===== src/rtl/usb_if_pkg.sv =====
// Shared USB-interface definitions: arbiter state encodings and data-port count limits.
// No logic, so no latency; no flow control of its own.
package usb_if_pkg;

  localparam logic [1:0] ST_IDLE    = 2'd0;
  localparam logic [1:0] ST_ARB     = 2'd1;
  localparam logic [1:0] ST_STRT    = 2'd2;
  localparam logic [1:0] ST_WT_DONE = 2'd3;

  localparam int DP_MIN = 2;
  localparam int DP_MAX = 8;

endpackage


===== src/rtl/rr_pick.sv =====
// Rotate-priority encoder: first set request at or after ptr, wrapping modulo N.
// Purely combinational (zero cycles); vld low when no request is set.
module rr_pick #(
  parameter int N  = 4,
  parameter int IW = (N > 1) ? $clog2(N) : 1
) (
  input  logic [N-1:0]  req,
  input  logic [IW-1:0] ptr,
  output logic          vld,
  output logic [IW-1:0] idx
);

  function automatic logic [IW-1:0] wrap_add(input logic [IW-1:0] base, input int ofs);
    int s;
    s = int'(base) + ofs;
    if (s >= N) s = s - N;
    return IW'(s);
  endfunction

  // Scan from furthest to nearest so the nearest request overwrites the rest.
  always_comb begin
    vld = 1'b0;
    idx = '0;
    for (int k = N - 1; k >= 0; k--) begin
      if (req[wrap_add(ptr, k)]) begin
        vld = 1'b1;
        idx = wrap_add(ptr, k);
      end
    end
  end

endmodule


===== src/rtl/dp_arbtr_rr.sv =====
// Round-robin owner of the FX3 slave-FIFO bus across NUM_DP data-port engines, with watchdog.
// Grant one cycle after a request is seen in ARB; engines hold the bus until done or timeout.
module dp_arbtr_rr
  import usb_if_pkg::*;
#(
  parameter int                NUM_DP    = 4,
  parameter int                ADDR_W    = 2,
  parameter logic [NUM_DP-1:0] RD_MASK   = {{(NUM_DP-1){1'b0}}, 1'b1},
  parameter bit                SKIP_IDLE = 1'b1,
  parameter int                TIMEOUT   = 0
) (
  input  logic              clk_i,
  input  logic              rstn_i,
  input  logic [NUM_DP-1:0] req_i,
  output logic [NUM_DP-1:0] strt_o,
  input  logic [NUM_DP-1:0] done_i,
  output logic [NUM_DP-1:0] grant_o,
  output logic              tmo_o,
  input  logic [NUM_DP-1:0] SLWRn_i,
  input  logic [NUM_DP-1:0] PKTENDn_i,
  output logic [ADDR_W-1:0] SLADDR_o,
  output logic              SLOEn_o,
  output logic              SLCSn_o,
  output logic              SLWRn_o,
  output logic              PKTENDn_o
);

  localparam int IW = (NUM_DP > 1) ? $clog2(NUM_DP) : 1;
  localparam int CW = (TIMEOUT > 1) ? $clog2(TIMEOUT) : 1;

  logic [1:0]        state_q;
  logic [IW-1:0]     g_q;
  logic [IW-1:0]     last_q;
  logic [CW-1:0]     cnt_q;
  logic              tmo_q;

  logic [IW-1:0]     ptr;
  logic [NUM_DP-1:0] cand_req;
  logic              pick_vld;
  logic [IW-1:0]     pick_idx;
  logic              expire;
  logic              granted;
  logic [NUM_DP-1:0] g_oh;

  // Legacy mode treats every port as requesting, giving a fixed 0..N-1 sequence.
  assign cand_req = SKIP_IDLE ? req_i : '1;
  assign ptr      = (last_q == IW'(NUM_DP - 1)) ? '0 : last_q + 1'b1;

  rr_pick #(
    .N  (NUM_DP),
    .IW (IW)
  ) u_pick (
    .req (cand_req),
    .ptr (ptr),
    .vld (pick_vld),
    .idx (pick_idx)
  );

  // cnt_q holds the number of WT_DONE cycles already elapsed.
  assign expire = (TIMEOUT != 0) && (cnt_q == CW'(TIMEOUT - 1));

  always_ff @(posedge clk_i) begin
    if (!rstn_i) begin
      state_q <= ST_IDLE;
      g_q     <= '0;
      last_q  <= IW'(NUM_DP - 1);
      cnt_q   <= '0;
      tmo_q   <= 1'b0;
    end else begin
      tmo_q <= 1'b0;
      case (state_q)
        ST_IDLE: state_q <= ST_ARB;
        ST_ARB: begin
          if (pick_vld) begin
            state_q <= ST_STRT;
            g_q     <= pick_idx;
            last_q  <= pick_idx;
          end
        end
        ST_STRT: begin
          state_q <= ST_WT_DONE;
          cnt_q   <= '0;
        end
        ST_WT_DONE: begin
          cnt_q <= cnt_q + 1'b1;
          if (done_i[g_q]) begin
            state_q <= ST_ARB;
            g_q     <= '0;
          end else if (expire) begin
            state_q <= ST_ARB;
            g_q     <= '0;
            tmo_q   <= 1'b1;
          end
        end
        default: state_q <= ST_IDLE;
      endcase
    end
  end

  assign granted = (state_q == ST_STRT) || (state_q == ST_WT_DONE);
  assign g_oh    = NUM_DP'(1) << g_q;

  assign grant_o   = granted ? g_oh : '0;
  assign strt_o    = (state_q == ST_STRT) ? g_oh : '0;
  assign tmo_o     = tmo_q;
  assign SLCSn_o   = ~granted;
  assign SLADDR_o  = granted ? ADDR_W'(g_q) : '0;
  assign SLOEn_o   = granted ? ~RD_MASK[g_q] : 1'b1;
  assign SLWRn_o   = granted ? SLWRn_i[g_q] : 1'b1;
  assign PKTENDn_o = granted ? PKTENDn_i[g_q] : 1'b1;

endmodule


===== config.mk =====
export PLATFORM = ihp-sg13g2
export DESIGN_NAME = dp_arbtr_rr
export DESIGN_NICKNAME = d
export VERILOG_FILES = /design/src/rtl/usb_if_pkg.sv /design/src/rtl/rr_pick.sv /design/src/rtl/dp_arbtr_rr.sv
export SDC_FILE = /design/constraint.sdc
export NUM_CORES = 1
export LEC_CHECK = 0
export BUFFER_PORTS_ARGS = -buffer_cell sg13g2_buf_4
export CORE_AREA = 24 24 87 90
export CTS_CLUSTER_SIZE = 4
export DETAILED_ROUTE_END_ITERATION = 12
export DIE_AREA = 0 0 111 114
export PLACE_DENSITY = 0.46
export SLEW_MARGIN = 20
export SYNTH_ARGS = -nofsm -noshare
export SYNTH_HDL_FRONTEND = slang
export SYNTH_SLANG_ARGS = --single-unit

===== constraint.sdc =====
create_clock -name clk_i -period 1.83 [get_ports clk_i]
set_clock_uncertainty 0.15 [all_clocks]
set_input_delay 0.366 -clock clk_i [delete_from_list [all_inputs] [get_ports clk_i]]
set_output_delay 0.366 -clock clk_i [all_outputs]
set_load 0.01 [all_outputs]

# [Yosys cells after proc, flatten, opt, wreduce, memory -nomap -nowiden]
# Index checks and enable logic that the tools add are counted.
[totals] in_bits=18 out_inout_bits=15 regBits=6 elab_cells=76
[op_classes] eq_ne=6 muxes=41 order_cmp=9 n_shift=1 n_bitwise=2 n_reduce_logical=6 add_sub_neg=8
[op_table] operator="$mux W2" count=14
[op_table] operator="$bmux W1 S2" count=8
[op_table] operator="$lt A2 B3 Y1 const B" count=5
[op_table] operator="$mux W1" count=15
[op_table] operator="$ge A3 B3 Y1 const B" count=3
[op_table] operator="$mux W4" count=2
[op_table] operator="$pmux W2 S4" count=1
[op_table] operator="$sub A2 B1 Y2 const B" count=4
[op_table] operator="$add A2 B2 Y3 const B" count=2
[op_table] operator="$eq A2 B2 Y1 const B" count=3
[op_table] operator="$ne A2 B2 Y1 const B" count=2
[op_table] operator="$pmux W2 S2" count=1
[op_table] operator="$reduce_and A2 Y1" count=2
[op_table] operator="$shl A1 B2 Y4 const A" count=1
[op_table] operator="$add A2 B1 Y3 const B" count=1
[op_table] operator="$ge A2 B3 Y1 const B" count=1
[op_table] operator="$reduce_and A3 Y1" count=1
[op_table] operator="$add A2 B1 Y2 const B" count=1
[op_table] operator="$eq A2 B1 Y1 const B" count=1
[op_table] operator="$logic_not A2 Y1" count=1
[op_table] operator="$not A1 Y1" count=2
[op_table] operator="$reduce_bool A2 Y1" count=1
[op_table] operator="$logic_or A1 B1 Y1" count=1

# [Depth between registers and ports, before layout]
# Gate-level depths: netlist of run 1.
[depth] ltp_word=13 depth_mapped=5 ltp_nobuf=4

# [By module]
# A second synthesis of run 1 with hierarchy kept.
[unflattened] cells_unflattened=73 area_unflattened_um2=1019.7
[by_module_without_submodules] mod="dp_arbtr_rr" seq_area_each_um2=293.9 cells_each=61 area_per_inst_um2=889.1 n_inst=1
[by_module_without_submodules] mod="rr_pick" seq_area_each_um2=0.0 cells_each=12 area_per_inst_um2=130.6 n_inst=1

# [Worst setup path before layout of run 1]
# No wires, ideal clock.
[synth_timing] path_kind="register -> output" from="register g_q[1]" to="output port strt_o[0]" arrival_time_ns=0.667 setup_slack_ns=0.647 t_required_ns=1.314 path_stages_with_launch=6 path_cell_list="dfrbpq_1 buf_2 nand2b_1 nor2_1 inv_1 nor2_1"
[synth_between] elab_chain_len=2
[synth_rtl] element="start: declaration" line_no="dp_arbtr_rr.sv:32" text="logic [IW-1:0] g_q;"
[synth_rtl] element="start signal: assignment" line_no="dp_arbtr_rr.sv:76" text="g_q <= pick_idx;"
[synth_rtl] element="$shl A1 B2 Y4" line_no="dp_arbtr_rr.sv:101" text="assign g_oh = NUM_DP'(1) << g_q;"
[synth_rtl] element="$mux W4" line_no="dp_arbtr_rr.sv:104" text="assign strt_o = (state_q == ST_STRT) ? g_oh : '0;"
[synth_rtl] element="end: declaration" line_no="dp_arbtr_rr.sv:15" text="output logic [NUM_DP-1:0] strt_o,"
# Every way passes these cells.

# [Worst setup path after layout of run 1]
[layout_timing] from="register g_q[1]" to="output port SLWRn_o"
[layout_between] elab_chain_len=3
[layout_rtl] element="$bmux W1 S2" line_no="dp_arbtr_rr.sv:109" text="assign SLWRn_o = granted ? SLWRn_i[g_q] : 1'b1;"
[layout_rtl] element="$mux W1 (not written as such)" line_no="dp_arbtr_rr.sv:109"
[layout_rtl] element="$mux W1" line_no="dp_arbtr_rr.sv:109"
[layout_rtl] element="end: declaration" line_no="dp_arbtr_rr.sv:24" text="output logic SLWRn_o,"
# Every way passes these cells. The select of a mux whose other input is x is not followed.

==> impl_metrics.env, run 1 <==
export IMPL_vias=603
export IMPL_design_portCount=33
export IMPL_syn_area_per_cell_um2=13.68
export IMPL_final_hold_vios=0
export IMPL_postSynthRegisterBits=6
export IMPL_synth_area_top_cells="dfrbpq_1, mux4_1, nand2b_1"
export IMPL_layout_nets=131
export IMPL_gr_usage_metal3_pct=5.229
export IMPL_design_die_area_um2=12650
export IMPL_report_final_slew_viol_count=0
export IMPL_wl_metal2_um=1216
export IMPL_hp_class="reg -> reg"
export IMPL_grt_pass1_wl_um=4140
export IMPL_grt_overflow=0
export IMPL_outcome="finished clean"
export IMPL_worst_setup_path_start_kind="flop"
export IMPL_initial_core_utilization_pct=25.91
export IMPL_clkLatencyLatePin_ns=0.14
export IMPL_core_area_um2=3803
export IMPL_place_congestion=0.5812
export IMPL_tapcell_inserted=0
export IMPL_layout_area_overhead_vs_synth_pct=50.28
export IMPL_grt_pass1_vias=618
export IMPL_drtPass1Iterations=4
export IMPL_multi_input_comb_area_um2=596.9
export IMPL_pins_over_their_fanout_limit=0
export IMPL_average_wire_length_per_cell_after_detail_routing_um=23.85
export IMPL_stdcell_count=111
export IMPL_fillCellCount=253
export IMPL_cts_tree="done"
export IMPL_synth_cell_area_um2=985.2
export IMPL_maxClockFrequency_mhz=707.0
export IMPL_vdd_ir_drop_max_mv=1.998
export IMPL_synth_warning_count=1
export IMPL_fp_dieH_um=114
export IMPL_rows=16
export IMPL_grt_start_max_net_pins=9
export IMPL_post_cts_setup_buffer_count=0
export IMPL_setup_viol=0
export IMPL_synth_seq_area_share_pct=29.83
export IMPL_worst_pin_slew_ns=0.2155
export IMPL_critical_path_max_fanout=8
export IMPL_cts_clk_slew_worst_paths_ns=0.04
export IMPL_synthTopCellsByCount="nand2b_1, nor2_1, a21oi_1, dfrbpq_1, inv_1"
export IMPL_total_wire_length_um=2647
export IMPL_maxCapViolCount=0
export IMPL_gr_usage_metal4_pct=0
export IMPL_htree_levels=1
export IMPL_metal3_routed_wl_um=1418
export IMPL_cts_root_buffer_type="buf_2"
export IMPL_fin_crit_sh_pct=77.30
export IMPL_finalWorstPathRequiredPeriod_ns=1.415
export IMPL_post_synth_top_area_cell="dfrbpq_1"
export IMPL_global_route_peak_usage_layer="Metal2"
export IMPL_port_buffers=31
export IMPL_drive_above_1_share_pct=34.23
export IMPL_power_leakage_nw=153.3
export IMPL_hold_buffers=0
export IMPL_initial_antenna_violation_count=0
export IMPL_detailed_route_drc_error_count=0
export IMPL_max_clock_path_buffers=2
export IMPL_headroom_to_the_max_slew_limit_pct=91.41
export IMPL_die_width_um=111
export IMPL_fin_tns_setup_ns=0
export IMPL_vias_per_cell=5.432
export IMPL_dp_final_hpwl_um=2332
export IMPL_wl_metal4_um=13
export IMPL_synth_cell_type_count=25
export IMPL_critPathCaptureType="output pin"
export IMPL_cp_data_required_time_ns=1.31
export IMPL_dominantRegCellSynth="dfrbpq_1"
export IMPL_timing_worst_setup_path_type="reg -> out"
export IMPL_cts_resized=0
export IMPL_worstPathArrival_ns=0.90
export IMPL_drtIter0Drc=36
export IMPL_synth_cells=72
export IMPL_ant_nets=0
export IMPL_groute_usage_overall_pct=3.057
export IMPL_seq_area_um2=293.9
export IMPL_power_per_cell_area_nw_per_um2=248.0
export IMPL_use_metal2_pct=7.250
export IMPL_place_inst=108
export IMPL_antennaDiodeCount=0
export IMPL_total_power_w=0.0003672
export IMPL_tritoncts_num_sinks=6
export IMPL_cts_buffers_inserted=3
export IMPL_synthDominantCellAreaShare_pct=29.83
export IMPL_grt_setup_unrepaired="no"
-- registers in the layout (all words and copies together) (netlist names) --
| signal | count |
|---|---|
| g_q | 2 |
| state_q | 2 |
| last_q | 2 |
-- worst max-delay path, stage by stage (launching register included) --
cell and delay [ns]:
dfrbpq_1 0.31, mux4_1 0.28, nand2b_1 0.08, buf_4 0.09
-- path summary, 6_finish.rpt --
kind          start    endpoint  slack [ns]  cells past startpoint
max          g_q[1]     SLWRn_o        0.42                      3
min          g_q[0]      g_q[0]        0.18                      2
max reg2reg  g_q[0]  state_q[1]        0.66                      5
min reg2reg  g_q[0]      g_q[0]        0.18                      2
-- layout make-up --
class / count / share of cell area [%]
Tie cell: 7 / 3.431
Sequential cell: 6 / 19.85
Timing Repair Buffer: 35 / 32.35
Inverter: 6 / 2.206
Multi-Input combinational cell: 54 / 40.32
Clock buffer: 3 / 1.838
-- placed cells by master, fill, tap and decap left out --
master    Yosys  final
and2_1        4      4
nor2b_2       1      1
nand3_1       3      3
a21oi_2       2      2
a221oi_1      1      1
nor2_1        7      7
mux2_1        3      3
mux4_1        2      2
nand2_2       1      1
nor3_1        2      2
buf_1         2      4
a21oi_1       6      6
tielo         1      1
tiehi         1      6
o21ai_1       2      2
buf_4         0     31
nand2b_1      7      7
or4_1         2      2
buf_2         1      3
nand4_1       2      2
nor2b_1       2      2
dfrbpq_1      6      6
nand2_1       5      5
a21o_1        2      2
inv_1         6      6
-- metal layers --
layer	vias up	part of all wire (%)
Metal1	322	-
Metal2	276	46
Metal3	5	54
Metal4	0	0.49
Metal5	-	0
-- cell families (layout without fill, tap and decap cells) --
| kind of cell | after synthesis | count (layout) | synth area share, % |
|---|---|---|---|
| buffers and inverters | 10 | 44 | 8.103 |
| and+or+nand+nor | 36 | 36 | 32.97 |
| DFF | 6 | 6 | 29.83 |
| AOI/OAI and AO/OA | 13 | 13 | 14.36 |
| muxes | 5 | 5 | 13.26 |
| other | 2 | 7 | 1.473 |
-- power by group --
group | internal (W) | switching (W)
clock network | 0.0000322 | 0.0000291
registers | 0.000188 | 0.0000124
logic | 0.0000631 | 0.0000420
total | 0.000283 | 0.0000836
-- metrics by stage --
step                      worst slack [ns]  hold WS, ns  utilization (%)  instance area (µm²)
after floorplan                     0.6470       0.1698                -                 1022
after global placement              0.5398       0.1610            38.22                 1453
after detailed placement            0.5340       0.1627            38.22                 1453
after CTS                           0.3869       0.1742            38.93                 1481
after global routing                0.3038       0.2067            38.93                 1481
final                               0.4155       0.1762            38.93                 1481
Power figures use the tool's default switching activity.
==> inputs of run 2 (changes only) <==
==> constraint.sdc (replaced) <==
create_clock -name clk_i -period 1.4 [get_ports clk_i]
set_clock_uncertainty 0.15 [all_clocks]
set_input_delay 0.28 -clock clk_i [delete_from_list [all_inputs] [get_ports clk_i]]
set_output_delay 0.28 -clock clk_i [all_outputs]
set_load 0.01 [all_outputs]
==> run 2 against run 1 <==
Design area increased by 0.12%. Combinational power grew 30%. Final cell count shrank 0.90%. Critical path depth grew 2. Flip-flop and latch count is the same. Utilization is essentially flat. Die area stayed put. Global-route usage shrank 0.066 points. Worst setup slack lost 0.27 ns. Non-clock buffer count is 1 lower. Sequential share of layout area grew 0.22 points. Hold slack got worse by 0.015 ns.
==> impl_metrics.env, run 2 (synthesis gave the netlist of run 1 again) <==
export IMPL_hp_class="in -> reg"
export IMPL_fin_crit_sh_pct=89.72
export IMPL_grt_start_max_net_pins=9
export IMPL_detailed_route_drc_error_count=0
export IMPL_outcome="finished clean"
export IMPL_netSwitchingPower_w=0.0001062
export IMPL_detailedPlace_worstSlack_ns=0.2208
export IMPL_cp_data_required_time_ns=0.97
export IMPL_die_width_um=111
export IMPL_pins_over_their_fanout_limit=0
export IMPL_critical_path_max_fanout=8
export IMPL_setup_viol=0
export IMPL_place_congestion=0.5693
export IMPL_layout_area_overhead_vs_synth_pct=50.46
export IMPL_vias=572
export IMPL_timing_rr_end="g_q[1]"
export IMPL_report_final_slew_viol_count=0
export IMPL_most_common_layout_cells="buf_4, nand2b_1, nor2_1"
export IMPL_ant_nets=0
export IMPL_port_buffers=31
export IMPL_design_portCount=33
export IMPL_layout_cell_area_non_filler_um2=1482
export IMPL_layout_nets=130
export IMPL_seqPwrFrac_pct=55.4
export IMPL_drtPass1Iterations=4
export IMPL_rr_worst_depth=4
export IMPL_grt_overflow=0
export IMPL_average_wire_length_per_cell_after_detail_routing_um=23.49
export IMPL_rows=16
export IMPL_htree_levels=1
export IMPL_sw_frac_of_total_pct=22.22
export IMPL_fp_dieH_um=114
export IMPL_worst_pin_slew_ns=0.2312
export IMPL_grt_pass1_vias=595
export IMPL_vdd_ir_drop_max_mv=1.809
export IMPL_maxCapViolCount=0
export IMPL_biggestRegsByFlops="g_q x2, last_q x2, state_q x2"
export IMPL_cts_buffers_inserted=3
export IMPL_holdCritStartpoint="rstn_i"
export IMPL_fin_tns_setup_ns=0
export IMPL_finalWorstSetupSlack_ns=0.1439
export IMPL_maxClockFrequency_mhz=796.1
export IMPL_layout_core_utilization_pct=38.98
export IMPL_hold_buffers=0
export IMPL_drtIter0Drc=27
export IMPL_core_area_um2=3803
export IMPL_p_int_w=0.0003717
export IMPL_total_wire_length_um=2584
export IMPL_regToRegSetupSlack_ns=0.28
export IMPL_seq_area_um2=297.6
export IMPL_dp_final_hpwl_um=2317
export IMPL_final_hold_vios=0
export IMPL_multi_input_comb_area_um2=600.6
export IMPL_critPathCaptureType="output pin"
export IMPL_drive_above_1_share_pct=38.18
export IMPL_postPlaceCellArea_um2=1446
export IMPL_grt_setup_unrepaired="no"
export IMPL_whs_path_depth=3
export IMPL_vias_per_cell=5.200
export IMPL_wl_metal4_um=0
export IMPL_cts_root_buffer_type="buf_2"
export IMPL_cts_tree="done"
export IMPL_worst_setup_path_start_kind="flop"
export IMPL_power_per_cell_area_nw_per_um2=322.5
export IMPL_tapcell_inserted=0
export IMPL_groute_usage_overall_pct=2.991
export IMPL_fillCellCount=257
export IMPL_initial_antenna_violation_count=0
export IMPL_whs_endpoint="g_q[0]"
export IMPL_headroom_to_the_max_slew_limit_pct=90.78
export IMPL_metal3_routed_wl_um=1367
export IMPL_design_die_area_um2=12650
export IMPL_timing_worst_setup_path_type="reg -> out"
export IMPL_worst_hold_slack_ns=0.1608
export IMPL_finalWorstPathRequiredPeriod_ns=1.256
export IMPL_combinationalPowerShare_pct=28.5
export IMPL_pwr_share_clk_pct=16.1
export IMPL_tritoncts_num_sinks=6
export IMPL_worstReg2RegStart="state_q[0]"
export IMPL_antennaDiodeCount=0
export IMPL_initial_core_utilization_pct=25.91
export IMPL_most_common_cell_after_layout_fill_and_taps_aside="buf_4"
export IMPL_max_clock_path_buffers=2
export IMPL_clkLatencyLatePin_ns=0.14
export IMPL_grt_pass1_wl_um=4017
export IMPL_power_leakage_nw=152.7
export IMPL_wl_metal2_um=1216
export IMPL_cts_clk_slew_worst_paths_ns=0.04
export IMPL_worstPathArrival_ns=0.83
==> run 2: changes by cell type in the layout (fill, tap and decap cells not counted), sizes merged <==
cell | before | now
buf | 38 | 37
==> run 2: timing repair <==
action                     CTS  global route
resized for setup            0             4
setup endpoints to repair    0             3
setup buffers                0             0
==> run 2: routing by layer <==
layer,GRT usage [%],up-vias,share of wire (%)
Metal1,-,321,-
Metal2,7.057,251,47
Metal3,5.144,0,53
Metal4,0,0,0
Metal5,0,-,0
==> run 2: cell type report <==
type | instances | area share [%]
multi-input cells | 54 | 40.51
flip-flops and latches | 6 | 20.07
tie cells | 7 | 3.427
inverters | 6 | 2.203
repair buffers | 34 | 31.95
clock buffers | 3 | 1.836
==> run 2: worst max-delay path, cell delays in order, from the launching register on <==
cell	delay, ns
dfrbpq_2	0.23
nand2b_1	0.11
nor2_1	0.10
inv_1	0.07
nor2_1	0.07
buf_4	0.11
==> run 2: worst max-delay path by stage <==
stage | startpoint | endpoint | slack [ns]
final | g_q[1] | strt_o[0] | 0.14
after global routing | g_q[0] | strt_o[0] | 0.04
after CTS | g_q[1] | SLWRn_o | 0.06
after detailed placement | g_q[1] | SLWRn_o | 0.22
after global placement | g_q[0] | PKTENDn_o | 0.23
after floorplan | g_q[1] | strt_o[0] | 0.30
==> run 2: through the flow <==
step	cells	total power, W
3_3_place_gp	107	0.0004028
5_1_grt	110	0.0005085
6_report	110	0.0004781
4_1_cts	110	0.0004826
2_1_floorplan	77	0.0003401
3_5_place_dp	107	0.0004029
==> run 2: power groups by stage <==
stage,clock [W],sequential [W],combinational (W)
after CTS,0.0000815,0.000264,0.000138
after global placement,0,0.000266,0.000136
after floorplan,0,0.000256,0.0000842
final,0.0000770,0.000265,0.000136
after global routing,0.0000909,0.000268,0.000150
after detailed placement,0,0.000266,0.000137
==> inputs of run 3 (changes only) <==
--- a/config.mk
+++ b/config.mk
@@ -5,12 +5,15 @@
 export SDC_FILE = /design/constraint.sdc
 export NUM_CORES = 1
 export LEC_CHECK = 0
+export ABC_AREA = 1
 export BUFFER_PORTS_ARGS = -buffer_cell sg13g2_buf_4
+export CELL_PAD_IN_SITES_DETAIL_PLACEMENT = 1
+export CELL_PAD_IN_SITES_GLOBAL_PLACEMENT = 1
 export CORE_AREA = 24 24 87 90
 export CTS_CLUSTER_SIZE = 4
 export DETAILED_ROUTE_END_ITERATION = 12
 export DIE_AREA = 0 0 111 114
-export PLACE_DENSITY = 0.46
+export PLACE_DENSITY = 0.68
 export SLEW_MARGIN = 20
 export SYNTH_ARGS = -nofsm -noshare
 export SYNTH_HDL_FRONTEND = slang
==> run 3 against run 2 <==
Clock power up 3.2%. Non-clock buffer count shrank 1. Maximum frequency decreased by 3.5%. Register-to-register slack got worse by 0.08 ns. Combinational power increased by 84%. Global-route usage rose by 0.59 points. Routed wire length up 25%. Critical path depth shrank 1. Area after synthesis increased by 14%. Clock-buffer cell count unchanged. Synthesized cell count grew 46%. Design area grew 8.6%. Largest cell class unchanged. Largest power group unchanged.
==> impl_metrics.env, run 3 <==
export IMPL_vias_per_cell=4.951
export IMPL_synth_area_top_cells="dfrbpq_1, nand2_1, inv_1"
export IMPL_most_common_layout_cells="buf_4, nand2_1, inv_1, nor2_1, nand3_1"
export IMPL_postSynthRegisterBits=6
export IMPL_cp_cell_sequence="buf_1 > nand2_1 > nor3_1 > buf_4"
export IMPL_grt_start_max_net_pins=8
export IMPL_cts_tree="done"
export IMPL_finalWorstSetupSlack_ns=0.09828
export IMPL_pins_over_their_fanout_limit=0
export IMPL_timing_critical_path_max_delay_family="buffers and inverters"
export IMPL_dp_final_hpwl_um=2921
export IMPL_fin_crit_sh_pct=92.98
export IMPL_most_common_cell_after_layout_fill_and_taps_aside="buf_4"
export IMPL_worst_pin_slew_ns=0.1779
export IMPL_grt_overflow=0
export IMPL_cp_data_required_time_ns=0.97
export IMPL_vias=708
export IMPL_die_width_um=111
export IMPL_critPathCaptureType="output pin"
export IMPL_detailedPlace_worstSlack_ns=0.1164
export IMPL_final_hold_vios=0
export IMPL_fp_dieH_um=114
export IMPL_worstPathArrival_ns=0.87
export IMPL_cts_clk_slew_worst_paths_ns=0.04
export IMPL_layout_area_overhead_vs_synth_pct=43.30
export IMPL_hp_class="in -> reg"
export IMPL_antennaDiodeCount=0
export IMPL_port_buffers=31
export IMPL_critPathMaxStageDelay_ns=0.25
export IMPL_power_per_cell_area_nw_per_um2=381.3
export IMPL_drtIter0Drc=26
export IMPL_ant_nets=0
export IMPL_groute_usage_overall_pct=3.583
export IMPL_headroom_to_the_max_slew_limit_pct=92.90
export IMPL_htree_levels=1
export IMPL_rows=16
export IMPL_layout_cell_area_non_filler_um2=1609
export IMPL_drive_above_1_share_pct=33.57
export IMPL_initial_antenna_violation_count=0
export IMPL_core_area_um2=3803
export IMPL_detailed_route_drc_error_count=0
export IMPL_clkLatencyLatePin_ns=0.14
export IMPL_tapcell_inserted=0
export IMPL_yosysMostFrequentCell="nand2_1"
export IMPL_timing_worst_setup_path_type="reg -> out"
export IMPL_dominantRegCellSynth="dfrbpq_1"
export IMPL_biggestRegsByFlops="g_q x2, last_q x2, state_q x2"
export IMPL_finalWorstPathRequiredPeriod_ns=1.302
export IMPL_synthTopCellsByCount="nand2_1, inv_1, nor2_1"
export IMPL_fillCellCount=309
export IMPL_average_wire_length_per_cell_after_detail_routing_um=22.56
export IMPL_grt_setup_unrepaired="yes"
export IMPL_synth_cell_area_um2=1123
export IMPL_timing_critical_path_slowest_stage_cell="dfrbpq_1"
export IMPL_design_die_area_um2=12650
export IMPL_place_congestion=0.5711
export IMPL_layout_nets=163
export IMPL_cts_buffers_inserted=3
export IMPL_cts_root_buffer_type="buf_2"
export IMPL_synth_cells=105
export IMPL_grt_pass1_vias=805
export IMPL_report_final_slew_viol_count=0
export IMPL_hold_buffers=0
export IMPL_initial_core_utilization_pct=29.53
export IMPL_grt_pass1_wl_um=5032
export IMPL_maxCapViolCount=0
export IMPL_maxClockFrequency_mhz=768.2
export IMPL_syn_area_per_cell_um2=10.70
export IMPL_design_portCount=33
export IMPL_post_synth_top_area_cell="dfrbpq_1"
export IMPL_tritoncts_num_sinks=6
export IMPL_synth_cell_type_count=23
export IMPL_path_buf_inv=2
export IMPL_power_leakage_nw=130.7
export IMPL_total_wire_length_um=3226
export IMPL_worst_setup_path_start_kind="flop"
export IMPL_synthDominantCellAreaShare_pct=26.17
export IMPL_outcome="finished clean"
export IMPL_critical_path_max_fanout=7
export IMPL_max_clock_path_buffers=2
export IMPL_synth_seq_area_share_pct=26.17
export IMPL_drtPass1Iterations=3
export IMPL_vdd_ir_drop_max_mv=3.455
export IMPL_postPlaceCellArea_um2=1579
export IMPL_setup_viol=0
export IMPL_synth_warning_count=1
==> run 3: cell types whose count changed in the layout (fill, tap and decap cells not counted), moves of 3 or more <==
cell / delta
nand2_1: +19
inv_1: +11
nand2b_1: -7
nand3_1: +7
nor2_1: +5
and2_1: -4
nand2_2: +4
nor2_2: +4
a22oi_1: +3
mux2_1: -3
==> run 3: timing repair <==
action                                  in CTS  in global routing
endpoints found under the hold margin        0                  0
endpoints found under the setup margin       0                  3
setup buffers                                0                  0
resized for setup                            0                  2
==> run 3: through the flow <==
| step | util (%) | instances | total power (W) | setup TNS (ns) | hold slack [ns] |
|---|---|---|---|---|---|
| floorplan | - | 110 | 0.0004452 | 0 | 0.1794 |
| global placement | 41.51 | 140 | 0.0005340 | 0 | 0.2269 |
| detailed placement | 41.51 | 140 | 0.0005380 | 0 | 0.2244 |
| CTS | 42.22 | 143 | 0.0006209 | 0 | 0.1545 |
| global route | 42.32 | 143 | 0.0006647 | -0.0009266 | 0.1533 |
| finish | 42.32 | 143 | 0.0006137 | 0 | 0.1580 |
==> run 3: metal layers <==
metal   track usage [%]  wire length [µm]  up-vias
Metal1                -                 -      400
Metal2            9.256              1772      304
Metal3            5.570              1441        4
Metal4                0                12        0
Metal5                0                 0        -
==> run 3: worst paths after layout <==
check                 start          to  slack (ns)  cells past startpoint
setup / recovery     g_q[0]   strt_o[1]         0.1                      4
setup reg to reg  last_q[0]      g_q[1]        0.20                      8
hold / removal       rstn_i  state_q[1]        0.16                      2
hold reg to reg      g_q[0]      g_q[0]        0.23                      2
==> run 3: final cells by class <==
type	count	area, µm²	area share, %
Timing Repair Buffer	33	466.3	28.97
Tie cell	7	50.80	3.157
Sequential cell	6	295.7	18.38
Multi-Input combinational cell	76	669.5	41.60
Inverter	18	99.79	6.201
Clock buffer	3	27.22	1.691
==> run 3: report_power, final <==
part	internal [W]	total, W	switching [W]
Sequential	0.000260	0.000285	0.0000248
Clock	0.0000420	0.0000795	0.0000374
Combinational	0.000116	0.000250	0.000133
==> run 3: logic make-up after synthesis <==
kind of cell           Yosys count  share of synthesized area, %
AND/OR/NAND/NOR                 61                         46.05
buffers and inverters           21                         12.93
AO/OA/AOI/OAI                   13                         10.98
flip-flops                       6                         26.17
XOR/XNOR                         2                         2.585
other                            2                         1.293
